### src/rtl/gerente_contexto_pkg.sv
// gerente_contexto_pkg: shared constants for the context-switch responder and the preemption timer
// Contents: FSM state encodings, context-switch opcode, OS context number,
//           register indices used by the timer's injected sequence.
package gerente_contexto_pkg;
   localparam logic [1:0] S_IDLE    = 2'd0;
   localparam logic [1:0] S_SAVE    = 2'd1;
   localparam logic [1:0] S_RESTORE = 2'd2;
   localparam logic [1:0] S_LOAD    = 2'd3;
   localparam logic [5:0] OP_TROCA_CONTEXTO = 6'b111111;
   localparam logic [31:0] SO_CONTEXTO_PADRAO = 32'd0;
   localparam logic [4:0] REG_28 = 5'd28;
   localparam logic [4:0] REG_29 = 5'd29;
   localparam logic [4:0] REG_30 = 5'd30;
endpackage

### src/rtl/contador_indice.sv
// contador_indice: 6-bit clearable up-counter with terminal flag
// Ports: clk, rst_n (sync, active-low), clr (priority over inc), inc,
//        limite (terminal value), valor (count), terminal (valor == limite).
module contador_indice (
   input  logic       clk,
   input  logic       rst_n,
   input  logic       clr,
   input  logic       inc,
   input  logic [5:0] limite,
   output logic [5:0] valor,
   output logic       terminal
);
   logic [5:0] valor_q, valor_d;
   always_comb valor_d = clr ? 6'd0 : inc ? valor_q + 6'd1 : valor_q;
   always_ff @(posedge clk)
      if (!rst_n) valor_q <= 6'd0;
      else        valor_q <= valor_d;
   assign valor    = valor_q;
   assign terminal = valor_q == limite;
endmodule

### src/rtl/gerente_contexto.sv
// gerente_contexto: context-switch responder (save RF to HD, restore RF from HD, load PC)
// Ports: clk, rst_n (sync, active-low); req/end_desvio/prox_contexto from the
//        control unit; flag_pausa stalls the core; contexto is the current
//        context; novo_pc/pc_load load the PC; rf_* drive the register file;
//        hd_* drive the HD context store (hd_rdata has one cycle of latency).
module gerente_contexto
   import gerente_contexto_pkg::*;
#(
   parameter int          NUM_REGS    = 32,
   parameter logic [31:0] SO_CONTEXTO = SO_CONTEXTO_PADRAO
) (
   input  logic        clk,
   input  logic        rst_n,
   input  logic        req,
   input  logic [31:0] end_desvio,
   input  logic [31:0] prox_contexto,
   output logic        flag_pausa,
   output logic [31:0] contexto,
   output logic [31:0] novo_pc,
   output logic        pc_load,
   output logic [4:0]  rf_addr,
   input  logic [31:0] rf_rdata,
   output logic [31:0] rf_wdata,
   output logic        rf_we,
   output logic [31:0] hd_contexto,
   output logic [4:0]  hd_pos,
   output logic [31:0] hd_wdata,
   output logic        hd_we,
   input  logic [31:0] hd_rdata
);
   logic [1:0]  estado_q, estado_d;
   logic [31:0] desvio_q, desvio_d, prox_q, prox_d, contexto_q, contexto_d;
   logic [5:0]  idx;
   logic        term, clr, inc;
   logic        em_save, em_rest, em_load, le, rd;
   contador_indice u_idx (
      .clk      (clk),
      .rst_n    (rst_n),
      .clr      (clr),
      .inc      (inc),
      .limite   (estado_q == S_SAVE ? 6'(NUM_REGS - 1) : 6'(NUM_REGS)),
      .valor    (idx),
      .terminal (term)
   );
   always_comb begin
      estado_d   = estado_q;
      desvio_d   = desvio_q;
      prox_d     = prox_q;
      contexto_d = contexto_q;
      clr        = 1'b0;
      inc        = 1'b0;
      case (estado_q)
         S_IDLE: begin
            clr = 1'b1;
            if (req) begin
               desvio_d = end_desvio;
               prox_d   = prox_contexto;
               estado_d = prox_contexto == contexto_q ? S_LOAD : S_SAVE;
            end
         end
         S_SAVE: begin
            inc = 1'b1;
            clr = term;
            estado_d = term ? S_RESTORE : S_SAVE;
         end
         S_RESTORE: begin
            inc = 1'b1;
            clr = term;
            estado_d = term ? S_LOAD : S_RESTORE;
         end
         default: begin
            contexto_d = prox_q;
            estado_d   = S_IDLE;
         end
      endcase
   end
   always_ff @(posedge clk)
      if (!rst_n) begin
         estado_q   <= S_IDLE;
         desvio_q   <= 32'd0;
         prox_q     <= 32'd0;
         contexto_q <= SO_CONTEXTO;
      end else begin
         estado_q   <= estado_d;
         desvio_q   <= desvio_d;
         prox_q     <= prox_d;
         contexto_q <= contexto_d;
      end
   assign em_save = estado_q == S_SAVE;
   assign em_rest = estado_q == S_RESTORE;
   assign em_load = estado_q == S_LOAD;
   // RESTORE is a one-deep pipeline: read HD at idx, write the RF with the
   // data that arrives for idx-1.
   assign rd = em_rest && idx < 6'(NUM_REGS);
   assign le = em_rest && idx != 6'd0;
   assign rf_addr     = em_save ? idx[4:0] : le ? idx[4:0] - 5'd1 : 5'd0;
   assign rf_wdata    = le ? hd_rdata : 32'd0;
   assign rf_we       = le;
   assign hd_contexto = em_save ? contexto_q : rd ? prox_q : 32'd0;
   assign hd_pos      = em_save || rd ? idx[4:0] : 5'd0;
   assign hd_wdata    = em_save ? rf_rdata : 32'd0;
   assign hd_we       = em_save;
   assign novo_pc     = em_load ? desvio_q : 32'd0;
   assign pc_load     = em_load;
   assign flag_pausa  = estado_q != S_IDLE;
   assign contexto    = contexto_q;
endmodule

### config.mk
export PLATFORM = asap7
export DESIGN_NAME = gerente_contexto
export DESIGN_NICKNAME = d
export VERILOG_FILES = /design/src/rtl/gerente_contexto_pkg.sv /design/src/rtl/contador_indice.sv /design/src/rtl/gerente_contexto.sv
export SDC_FILE = /design/constraint.sdc
export NUM_CORES = 1
export LEC_CHECK = 0
export BUFFER_PORTS_ARGS = -buffer_cell BUFx2_ASAP7_75t_R
export CORE_MARGIN = 1
export CORE_UTILIZATION = 49
export CORNER = BC
export DETAILED_ROUTE_END_ITERATION = 12
export PLACE_DENSITY = 0.9
export SLEW_MARGIN = 10
export SYNTH_ARGS = -nofsm -noshare
export SYNTH_HDL_FRONTEND = slang
export SYNTH_HIERARCHICAL = 1
export SYNTH_MINIMUM_KEEP_SIZE = 0
export SYNTH_SLANG_ARGS = --single-unit
### constraint.sdc
# times in ps, capacitances in fF
create_clock -name clk -period 300 [get_ports clk]
set_input_delay 30 -clock clk [delete_from_list [all_inputs] [get_ports clk]]
set_output_delay 30 -clock clk [all_outputs]
set_load 2 [all_outputs]
# == Word level (Yosys, flattened, before mapping) ==
# Cells that the tools add are included.
# op_classes
n_lt_le_gt_ge,1
reduce_logical,10
n_addsub,2
mux,16
n_eq_ne,6
n_bitwise,1
# op_table
operator,count
$mux 32,5
$eq 32x32->1,1
$mux 5,3
$add 6x1->6 const B,1
$eq 6x6->1,1
$lt 6x6->1 const B,1
$mux 2,3
$mux 6,1
$pmux 2 s3,1
$reduce_bool 6->1,1
$sub 5x1->5 const B,1
$eq 2x2->1 const B,2
$reduce_or 2->1,2
$reduce_or 3->1,1
$eq 2x1->1 const B,1
$logic_and 1x1->1,2
$logic_not 2->1,1
$mux 1,2
$ne 2x2->1 const B,1
$pmux 1 s2,1
$reduce_and 2->1,1
$reduce_bool 2->1,1
$logic_or 1x1->1,1
$not 1->1,1
# totals
word_cells,41
regBits,104

# == Depth between registers and ports, before layout ==
# Gate-level depths: netlist of run 1.
# depth
depth_word,5
depth_mapped,14
ltp_nobuf,12

# == Cells and area by module ==
# Netlist of run 1, hierarchy kept.
# by_module_without_submodules
module,seq_area_each_um2,cells_per_inst,area_per_inst_um2,n_inst
gerente_contexto,28.577,608,79.476,1
contador_indice,1.750,41,5.263,1

# == Least setup slack after synthesis of run 1 ==
# No wires, ideal clock.
# synth_path
path_type,reg2reg
startpoint,reg estado_q[0]
endpoint,reg u_idx.valor_q[0] (netlist: u_idx/valor[0])
path_buffers,2
setup_ps,15.1
t_arrival_ps,277.1
path_slack_ps,7.8
period_less_slack_ps,292.2
required_ps,284.9
path_stages_with_launch,14
path_cell_list,DFFHQNx1 BUFx6f INVx2 NAND2x2 INVx1 BUFx2 OR2x2 OA211x2 AND4x1 MAJx2 INVx1 AND2x2 OA21x2 OA21x2
# synth_between
elab_chain_len,5
word_cells_on_any_way,9
classes_between,eq/ne: 3; mux: 3; reduce/logical: 3
# synth_lines
item,line,rtl
"start, declared",gerente_contexto.sv:31,"logic [1:0] estado_q, estado_d;"
"start signal, assigned",gerente_contexto.sv:84,estado_q <= estado_d;
$eq 2x1->1,-,
net hd_we,gerente_contexto.sv:28,"output logic hd_we,"
$mux 6,gerente_contexto.sv:41,".limite (estado_q == S_SAVE ? 6'(NUM_REGS - 1) : 6'(NUM_REGS)),"
$eq 6x6->1,contador_indice.sv:19,assign terminal = valor_q == limite;
net term,gerente_contexto.sv:34,"logic term, clr, inc;"
$pmux 1 s2,gerente_contexto.sv:52,case (estado_q)
net clr,gerente_contexto.sv:34,
$reduce_or 2->1 (no line),-,
"end signal, assigned",contador_indice.sv:17,else valor_q <= valor_d;
"end, declared",contador_indice.sv:13,"logic [5:0] valor_q, valor_d;"
# The timed path passes the listed nets, and every way through them passes these cells.
# A chain may end at the register's enable or synchronous reset.

# == Worst setup path after layout of run 1 ==
# layout_path
startpoint,reg estado_q[1]
endpoint,out rf_wdata[13]
# layout_between
elab_chain_len,3
# layout_lines
item,line,rtl
$eq 2x2->1,gerente_contexto.sv:90,assign em_rest = estado_q == S_RESTORE;
$logic_and 1x1->1,gerente_contexto.sv:95,assign le = em_rest && idx != 6'd0;
$mux 32,gerente_contexto.sv:97,assign rf_wdata = le ? hd_rdata : 32'd0;
"end, declared",gerente_contexto.sv:23,"output logic [31:0] rf_wdata,"
# Every way passes these cells.

==> impl_metrics.json, run 1 <==
{
  "combPwrFrac_pct": 26.3,
  "syn_avg_cell_area_sq_um": 0.131,
  "synth.distinct_cells": 36,
  "utilization_pct": 66.2,
  "yosys.area.top_type": "DFFHQNx1",
  "hold_violations": 0,
  "arrival_ps": 261,
  "grt_pass1_wl_microns": 3590,
  "wirelength_m2_microns": 793,
  "dieWidth_microns": 15.2,
  "power.internal_w": 0.000959,
  "cap_violations": 0,
  "syn-cell-area_sq_um": 84.7,
  "max_freq_ghz": 3.43,
  "syn2layout_area_growth_pct": 32.8,
  "synth_top_area_share_pct": 35.8,
  "routed-via-count": 7606,
  "worstSetupEndpointType": "output port",
  "crit_path_max_fanout": 46,
  "clk_pin_slew_ps": 24,
  "synthArstFlopShare_pct": 0,
  "diodes": 0,
  "ys_warn_count": 33,
  "placementRows": 48,
  "switching_power_w": 0.000411,
  "critPathLaunchType": "flip-flop",
  "pre_cts_ws_ps": 38.6,
  "ant_nets": 0,
  "dp_cells": 1004,
  "clockPowerShare_pct": 28.3,
  "fin_cells": 1085,
  "fin_crit_sh_pct": 97.1,
  "cp.depth": 6,
  "insertion_delay_ps": 51,
  "synth-main-ff-cell": "DFFHQNx1",
  "grt_max_degree": 53,
  "wire_per_inst_microns": 2.18,
  "finalWorstSetupSlack_ps": 8.60,
  "synth_area_leaders": "DFFHQNx1 36%, OA211x2 14%, NAND2x1 9.5%",
  "r2r_end": "u_idx/valor[0]",
  "initial_core_util_pct": 49.8,
  "io_buffers": 304,
  "p_leak_nw": 74.9,
  "gp_congestion": 0.574,
  "crit_slowest_cell": "DFFHQNx1",
  "worstHoldPathCells": 3,
  "setup_viol": 0,
  "m3_length_microns": 1060,
  "htreeDepth": 3,
  "powerDensity_nw_per_um2": 12200,
  "nets": 1115,
  "viasPerCell": 7.01,
  "rsz0062_at_grt": "false",
  "synth_common_cells": "104 x DFFHQNx1, 99 x OA211x2, 92 x NAND2x1",
  "clockRootBuffer": "BUFx4",
  "io_pins": 305,
  "crit_type": "reg2out",
  "required_ps": 270,
  "r2r-start": "estado_q[0]",
  "hold_path_class": "in2reg",
  "grt_pass1_vias": 7038,
  "ys_seq_area_share_pct": 35.8,
  "synth-seq-cells": 104,
  "cts_made_buffers": 9,
  "setup_tns_ps": 0,
  "rr_worst_depth": 11,
  "worstPathCellList": "BUFx6f, INVx1, AND2x2, BUFx3, AND3x1, BUFx2",
  "ir_drop_uv": 4900,
  "fillers": 811,
  "rrSetupSlack_ps": 44,
  "synth_most_common_cell": "DFFHQNx1",
  "fin_skew_ps": 4.55,
  "pwr-share-seq_pct": 45.4,
  "cts_sinks": 104,
  "die_h_microns": 15.2,
  "post-route-min-period_ps": 291,
  "drt-initial-drc-count": 257,
  "cp_slowest_stage_delay_ps": 48,
  "post-dp-hpwl_microns": 1720,
  "grt_usage_pct": 12.2,
  "core_area_sq_um": 170,
  "tightest_slew_ps": 117,
  "clk_path_buf_depth": 2,
  "min_from": "end_desvio[29]",
  "die-area_sq_um": 230,
  "outcome": "complete, no violations",
  "layout-drive-gt1-share_pct": 57.4,
  "synthCells": 649,
  "wirelength_microns": 2370,
  "drc": 0,
  "synth_nets": 780,
  "critPathBufInv": 4,
  "cp_top_family": "buffers and inverters",
  "grt_overflow": 0,
  "min_to": "desvio_q[29]",
  "firstDrtPassIters": 4,
  "relSlewSlack_pct": 63.4,
  "cts_tree": "done",
  "drv_slew": 0,
  "routed-wl-m4_microns": 365,
  "swShare_pct": 30.0
}
## state kept, by name, summed over array words and instances (netlist names)
name	count
u_idx/valor	6
prox_q	32
desvio_q	32
contexto	32
estado_q	2
## area by class of cell
cell class / count / area, sq um / share of cell area [%]
multi-input combinational: 427 / 45.7 / 40.6
sequential: 104 / 30.4 / 27.0
timing repair buffer: 384 / 28.6 / 25.4
tap: 96 / 2.80 / 2.49
inverter: 58 / 2.68 / 2.38
clock buffer: 13 / 2.10 / 1.87
clock inverter: 3 / 0.306 / 0.272
## worst reg2reg max path, delay by kind of cell, from the launching register on
family / cells / stage delay (ps)
buffers and inverters: 4 / 68
AOI/OAI and AO/OA: 3 / 61
DFF: 1 / 44
and+or+nand+nor: 3 / 53
adders and majority gates: 1 / 23
## how the worst max path moves through the flow
stage                      startpoint         endpoint  slack [ps]
after floorplan           estado_q[0]   u_idx/valor[0]           8
after global placement    estado_q[1]  hd_contexto[26]          42
after detailed placement  estado_q[1]       prox_q[10]          39
after CTS                 estado_q[1]       rf_addr[4]         0.9
after global routing      estado_q[1]       rf_addr[4]        0.03
final                     estado_q[1]     rf_wdata[13]           9
## layout by cell type, fill, tap and decap left out, drive strengths merged, types with 3 or more instances in the layout
| master | netlist | routed |
|---|---|---|
| AND2 | 5 | 5 |
| AND3 | 68 | 68 |
| AND4 | 6 | 6 |
| AND5 | 5 | 5 |
| AO21 | 17 | 17 |
| AO32 | 10 | 10 |
| BUF | 60 | 397 |
| DFFHQN | 104 | 104 |
| INV | 58 | 61 |
| NAND2 | 95 | 95 |
| NOR2 | 37 | 37 |
| OA21 | 8 | 8 |
| OA211 | 99 | 99 |
| OAI21 | 3 | 3 |
| OAI22 | 23 | 23 |
| OR3 | 5 | 5 |
| XNOR2 | 3 | 3 |
| XOR2 | 35 | 35 |
## power groups by stage
stage	logic, W	registers, W	clock network (W)
6_report	0.000360	0.000623	0.000387
5_1_grt	0.000374	0.000625	0.000405
3_3_place_gp	0.000334	0.000642	0
4_1_cts	0.000358	0.000622	0.000391
2_1_floorplan	0.000270	0.000639	0
3_5_place_dp	0.000337	0.000642	0
## through the flow
stage               power, W  hold WS (ps)  instance area [sq um]
floorplan           0.000909          41.1                   84.7
global placement    0.000976          51.5                    105
global route         0.00141          5.76                    113
detailed placement  0.000980          52.1                    105
finish               0.00137          9.46                    113
CTS                  0.00137         0.191                    112
## per-layer routing
metal  up-vias  track usage (%)  part of all wire (%)
M7           -                0                     0
M6           0                0                     0
M5           0             4.51                   6.1
M4         155             5.31                    15
M3         658             23.1                    45
M2        3883             26.8                    34
M1        2910                -                     -
## logic make-up after synthesis
kind of cell / share of synthesized area [%]
DFF: 35.8
adders and majority gates: 0.155
and+or+nand+nor: 23.9
xor gates and xnor gates: 7.24
buffers and inverters: 10.4
AOI/OAI and AO/OA: 22.6
## repair_timing
action,CTS,global route
setup buffers,0,1
hold buffers,63,1
resized for setup,5,6
pin swaps,0,1
endpoints found under the hold margin,63,1
setup endpoints to repair,47,43
No activity file was read; power rests on OpenSTA's default activity.
==> run 2, diff against run 1 <==
--- a/config.mk
+++ b/config.mk
@@ -10,10 +10,8 @@
 export CORE_UTILIZATION = 49
 export CORNER = BC
 export DETAILED_ROUTE_END_ITERATION = 12
-export PLACE_DENSITY = 0.9
+export PLACE_DENSITY = 0.91
 export SLEW_MARGIN = 10
 export SYNTH_ARGS = -nofsm -noshare
 export SYNTH_HDL_FRONTEND = slang
-export SYNTH_HIERARCHICAL = 1
-export SYNTH_MINIMUM_KEEP_SIZE = 0
 export SYNTH_SLANG_ARGS = --single-unit
==> run 2 against run 1 <==
Against the previous run: clock power fell by 9.0%; sequential share of layout area rose by 0.27 points; global-route usage rose by 0.13 points; fmax rose by 0.42%; clock skew rose by 0.19 ps; power fell by 1.1%; synthesized cell count fell by 2.8%; largest cell class unchanged.
==> impl_metrics.json, run 2 <==
{
  "rsz0062_at_grt": "false",
  "hold_path_class": "in2reg",
  "finalPower_w": 0.00136,
  "io_buffers": 304,
  "nets": 1101,
  "drv_slew": 0,
  "cap_violations": 0,
  "outcome": "complete, no violations",
  "io_pins": 305,
  "max_freq_ghz": 3.45,
  "die-area_sq_um": 224,
  "synth_top_area_share_pct": 36.8,
  "initial_core_util_pct": 50.3,
  "yosys.area.top_type": "DFFHQNx1",
  "ys_warn_count": 1,
  "core_area_sq_um": 164,
  "cts_made_buffers": 9,
  "tightest_slew_ps": 116,
  "firstDrtPassIters": 4,
  "syn_avg_cell_area_sq_um": 0.131,
  "dieWidth_microns": 15.0,
  "grt_pass1_vias": 6827,
  "insertion_delay_ps": 52,
  "grt_usage_pct": 12.3,
  "fin_skew_ps": 4.74,
  "ys_seq_area_share_pct": 36.8,
  "critPathLaunchType": "flip-flop",
  "viasPerCell": 6.90,
  "required_ps": 270,
  "drt-initial-drc-count": 194,
  "grt_overflow": 0,
  "htreeDepth": 3,
  "ant_nets": 0,
  "post-dp-hpwl_microns": 1760,
  "arrival_ps": 260,
  "crit_type": "reg2out",
  "powerDensity_nw_per_um2": 12200,
  "gp_congestion": 0.596,
  "fillers": 831,
  "clk_path_buf_depth": 2,
  "final_common_cell": "BUFx2",
  "hold_violations": 0,
  "placementRows": 47,
  "synth_nets": 762,
  "diodes": 0,
  "die_h_microns": 15.0,
  "synthCells": 631,
  "layout-drive-gt1-share_pct": 60.4,
  "ir_drop_uv": 3750,
  "synth_area_leaders": "DFFHQNx1 37%, OA211x2 14%, NAND2x1 11%",
  "final_cell_mix": "367 x BUFx2, 106 x NAND2x1, 102 x DFFHQNx1",
  "cts_tree": "done",
  "synth-main-ff-cell": "DFFHQNx1",
  "syn-cell-area_sq_um": 82.4,
  "syn2layout_area_growth_pct": 35.3,
  "grt_max_degree": 47,
  "clk_pin_slew_ps": 24,
  "drc": 0,
  "routed-via-count": 7373,
  "relSlewSlack_pct": 63.7,
  "wirelength_microns": 2370,
  "synth-seq-cells": 104,
  "wire_per_inst_microns": 2.22,
  "post-route-min-period_ps": 290,
  "worstSetupEndpointType": "output port",
  "clockRootBuffer": "BUFx4",
  "synth.distinct_cells": 36,
  "crit_path_max_fanout": 41,
  "setup_tns_ps": 0,
  "synthArstFlopShare_pct": 0,
  "synth_most_common_cell": "NAND2x1",
  "cts_sinks": 104,
  "synth_common_cells": "106 x NAND2x1, 104 x DFFHQNx1, 97 x OA211x2",
  "setup_viol": 0,
  "utilization_pct": 68.0,
  "fin_crit_sh_pct": 96.7,
  "p_leak_nw": 73.4,
  "grt_pass1_wl_microns": 3540
}
## run 2: final cells by class
cell class	count	area, sq um	share of cell area, %
repair buffers	388	29.0	26.0
clock buffers	13	1.78	1.60
inverters	43	1.92	1.73
flip-flops and latches	104	30.4	27.2
multi-input cells	424	45.3	40.7
well taps	94	2.74	2.46
clock inverters	3	0.350	0.314
## run 2: logic make-up (layout without fill, tap and decap cells)
group	Yosys count	count (layout)	share of synthesized area, %
buffers and inverters	103	447	8.23
xor gates and xnor gates	28	28	5.49
DFF	104	104	36.8
and+or+nand+nor	242	242	26.3
AOI/OAI and AO/OA	154	154	23.2
## run 2: timing repair
action / CTS / global route
hold buffers: 55 / 7
pin swaps: 0 / 1
hold endpoints to repair: 55 / 7
setup endpoints to repair: 13 / 71
gates resized for setup: 1 / 5
setup buffers: 0 / 4
## run 2: final timing paths
path	from	to	slack, ps	cells past startpoint
max reg2reg	estado_q[1]	prox_q[27]	57	6
max	estado_q[1]	novo_pc[24]	10	5
min reg2reg	desvio_q[20]	desvio_q[20]	59	2
min	prox_contexto[7]	prox_q[7]	3	2
## run 2: where the power goes
part / total, W / internal (W) / switching [W]
combinational: 0.000370 / 0.000191 / 0.000179
sequential: 0.000633 / 0.000583 / 0.0000499
clock: 0.000352 / 0.000161 / 0.000191
## run 2: routing by layer
layer / GRT usage [%] / wire length [microns] / up-vias
M2: 25.5 / 778 / 3792
M4: 5.26 / 316 / 140
M1: - / - / 2840
M5: 4.71 / 124 / 2
M6: 0 / 0 / 0
M3: 24.6 / 1150 / 599
M7: 0 / 0 / -
## run 2: critical path, cell delays in order, from the launching register on
cell	delay (ps)
DFFHQNx1	43
BUFx4f	37
OR2x2	28
BUFx3	38
NOR2x1	18
BUFx2	21
## run 2: per-stage QoR
stage	hold slack (ps)	area, sq um	setup WS [ps]	instances
2_1_floorplan	41.1	82.4	103	631
3_3_place_gp	52.4	104	59.5	987
3_5_place_dp	52.5	104	55.4	987
4_1_cts	0.0403	110	0.629	1058
5_1_grt	0.560	111	2.83	1069
6_report	2.80	111	9.83	1069
==> run 3, diff against run 2 <==
==> constraint.sdc (replaced) <==
# times in ps, capacitances in fF
create_clock -name clk -period 300 [get_ports clk]
set_input_delay 30 -clock clk [delete_from_list [all_inputs] [get_ports clk]]
set_output_delay 30 -clock clk [all_outputs]
set_load 10 [all_outputs]
==> run 3 against run 2 <==
Against the previous run: register-to-register slack better by 19 ps; power increased by 4.3%; count of clock-buffer cells in the layout shrank 2; hold slack improved by 0.30 ps; flip-flop and latch count did not move; setup slack improved by 0.45 ps; utilization increased by 0.071 points; sequential power barely moved; critical endpoint is now novo_pc[19]; largest power group unchanged.
==> impl_metrics.json, run 3 (synthesized netlist as in run 2, its figures left out) <==
{
  "outcome": "complete, no violations",
  "rsz0062_at_grt": "false",
  "syn2layout_area_growth_pct": 35.4,
  "clockRootBuffer": "BUFx4",
  "dieWidth_microns": 15.0,
  "relSlewSlack_pct": 63.8,
  "clockPowerShare_pct": 22.5,
  "switching_power_w": 0.000521,
  "drv_slew": 0,
  "grt_pass1_vias": 6919,
  "finalWorstSetupSlack_ps": 10.3,
  "grt_overflow": 0,
  "grt_pass1_wl_microns": 3520,
  "worstPathCellList": "BUFx6f, OR2x2, BUFx3, NOR2x1, BUFx2",
  "gp_congestion": 0.599,
  "ir_drop_uv": 3770,
  "critPathLaunchType": "flip-flop",
  "max_freq_ghz": 3.45,
  "critPathBufInv": 3,
  "worstSetupEndpointType": "output port",
  "clk_path_buf_depth": 2,
  "routed-via-count": 7323,
  "wire_per_inst_microns": 2.16,
  "drc": 0,
  "post-route-min-period_ps": 290,
  "final_cell_mix": "367 x BUFx2, 106 x NAND2x1, 101 x DFFHQNx1",
  "viasPerCell": 6.86,
  "fin_skew_ps": 4.60,
  "core_area_sq_um": 164,
  "post-dp-hpwl_microns": 1710,
  "diodes": 0,
  "final_common_cell": "BUFx2",
  "tightest_slew_ps": 116,
  "nets": 1100,
  "firstDrtPassIters": 3,
  "grt_max_degree": 55,
  "combPwrFrac_pct": 32.6,
  "placementRows": 47,
  "cap_violations": 0,
  "p_leak_nw": 73.1,
  "swShare_pct": 36.8,
  "powerDensity_nw_per_um2": 12700,
  "pwr-share-seq_pct": 44.9,
  "crit_slowest_cell": "DFFHQNx1",
  "setup_viol": 0,
  "power.internal_w": 0.000893,
  "die-area_sq_um": 224,
  "cp_top_family": "buffers and inverters",
  "drt-initial-drc-count": 163,
  "cts_tree": "done",
  "grt_usage_pct": 12.1,
  "die_h_microns": 15.0,
  "layout-drive-gt1-share_pct": 60.4,
  "wirelength_microns": 2310,
  "ant_nets": 0,
  "io_buffers": 304,
  "crit_path_max_fanout": 41,
  "hold_violations": 0,
  "fin_crit_sh_pct": 96.6,
  "setup_tns_ps": 0,
  "clk_pin_slew_ps": 23,
  "pre_cts_ws_ps": 52.9,
  "cts_sinks": 104,
  "cts_made_buffers": 9,
  "insertion_delay_ps": 51,
  "hold_path_class": "in2reg",
  "initial_core_util_pct": 50.3,
  "arrival_ps": 260,
  "cp_slowest_stage_delay_ps": 44,
  "crit_type": "reg2out",
  "io_pins": 305,
  "required_ps": 270,
  "htreeDepth": 3
}
[run 3: changes by cell type in the layout (fill, tap and decap cells not counted), sizes merged]
cell,before,now
CKINVDC,0,2
BUF,401,398
[run 3: cell type report]
type                       count  area, sq um
clock inverter                 5        0.991
fill                         772         52.3
tap                           94         2.74
multi-input combinational    424         45.3
timing repair buffer         387         28.9
clock buffer                  11         1.27
inverter                      43         1.92
sequential                   104         30.4
[run 3: timing repair]
item | CTS | global route
endpoints found under the hold margin | 59 | 4
setup buffers | 0 | 5
hold buffers | 59 | 4
endpoints found under the setup margin | 26 | 39
gates resized for setup | 3 | 2
[run 3: final timing paths]
path                startpoint        endpoint  slack [ps]  depth (start not counted)
max                estado_q[1]     novo_pc[19]          10                          5
min          prox_contexto[26]      prox_q[26]           3                          2
max reg2reg        estado_q[0]     desvio_q[2]          76                          6
min reg2reg     u_idx.valor[4]  u_idx.valor[4]          59                          2
[run 3: metal layers]
| layer | routed length (microns) | global-route usage, % | part of all wire, % | vias up |
|---|---|---|---|---|
| M1 | - | - | - | 2837 |
| M2 | 780 | 24.4 | 34 | 3765 |
| M3 | 1110 | 24.8 | 48 | 585 |
| M4 | 294 | 5.45 | 13 | 136 |
| M5 | 122 | 4.22 | 5.3 | 0 |
| M6 | 0 | 0 | 0 | 0 |
| M7 | 0 | 0 | 0 | - |
[run 3: per-stage QoR]
| step | std cells | power, W | hold WS, ps | utilization [%] | area [sq um] |
|---|---|---|---|---|---|
| 2_1_floorplan | 631 | 0.000998 | 41.1 | - | 82.4 |
| 3_3_place_gp | 984 | 0.00109 | 52.4 | 63.6 | 104 |
| 3_5_place_dp | 984 | 0.00109 | 52.5 | 63.6 | 104 |
| 4_1_cts | 1059 | 0.00141 | 0.0548 | 67.6 | 111 |
| 5_1_grt | 1068 | 0.00145 | 0.445 | 68.1 | 112 |
| 6_report | 1068 | 0.00141 | 3.09 | 68.1 | 112 |
[run 3: power by group through the flow]
stage | clock [W] | combinational [W] | sequential [W]
final | 0.000318 | 0.000461 | 0.000635
after floorplan | 0 | 0.000351 | 0.000648
after detailed placement | 0 | 0.000437 | 0.000655
after global routing | 0.000333 | 0.000476 | 0.000638
after global placement | 0 | 0.000434 | 0.000655
after CTS | 0.000318 | 0.000456 | 0.000635
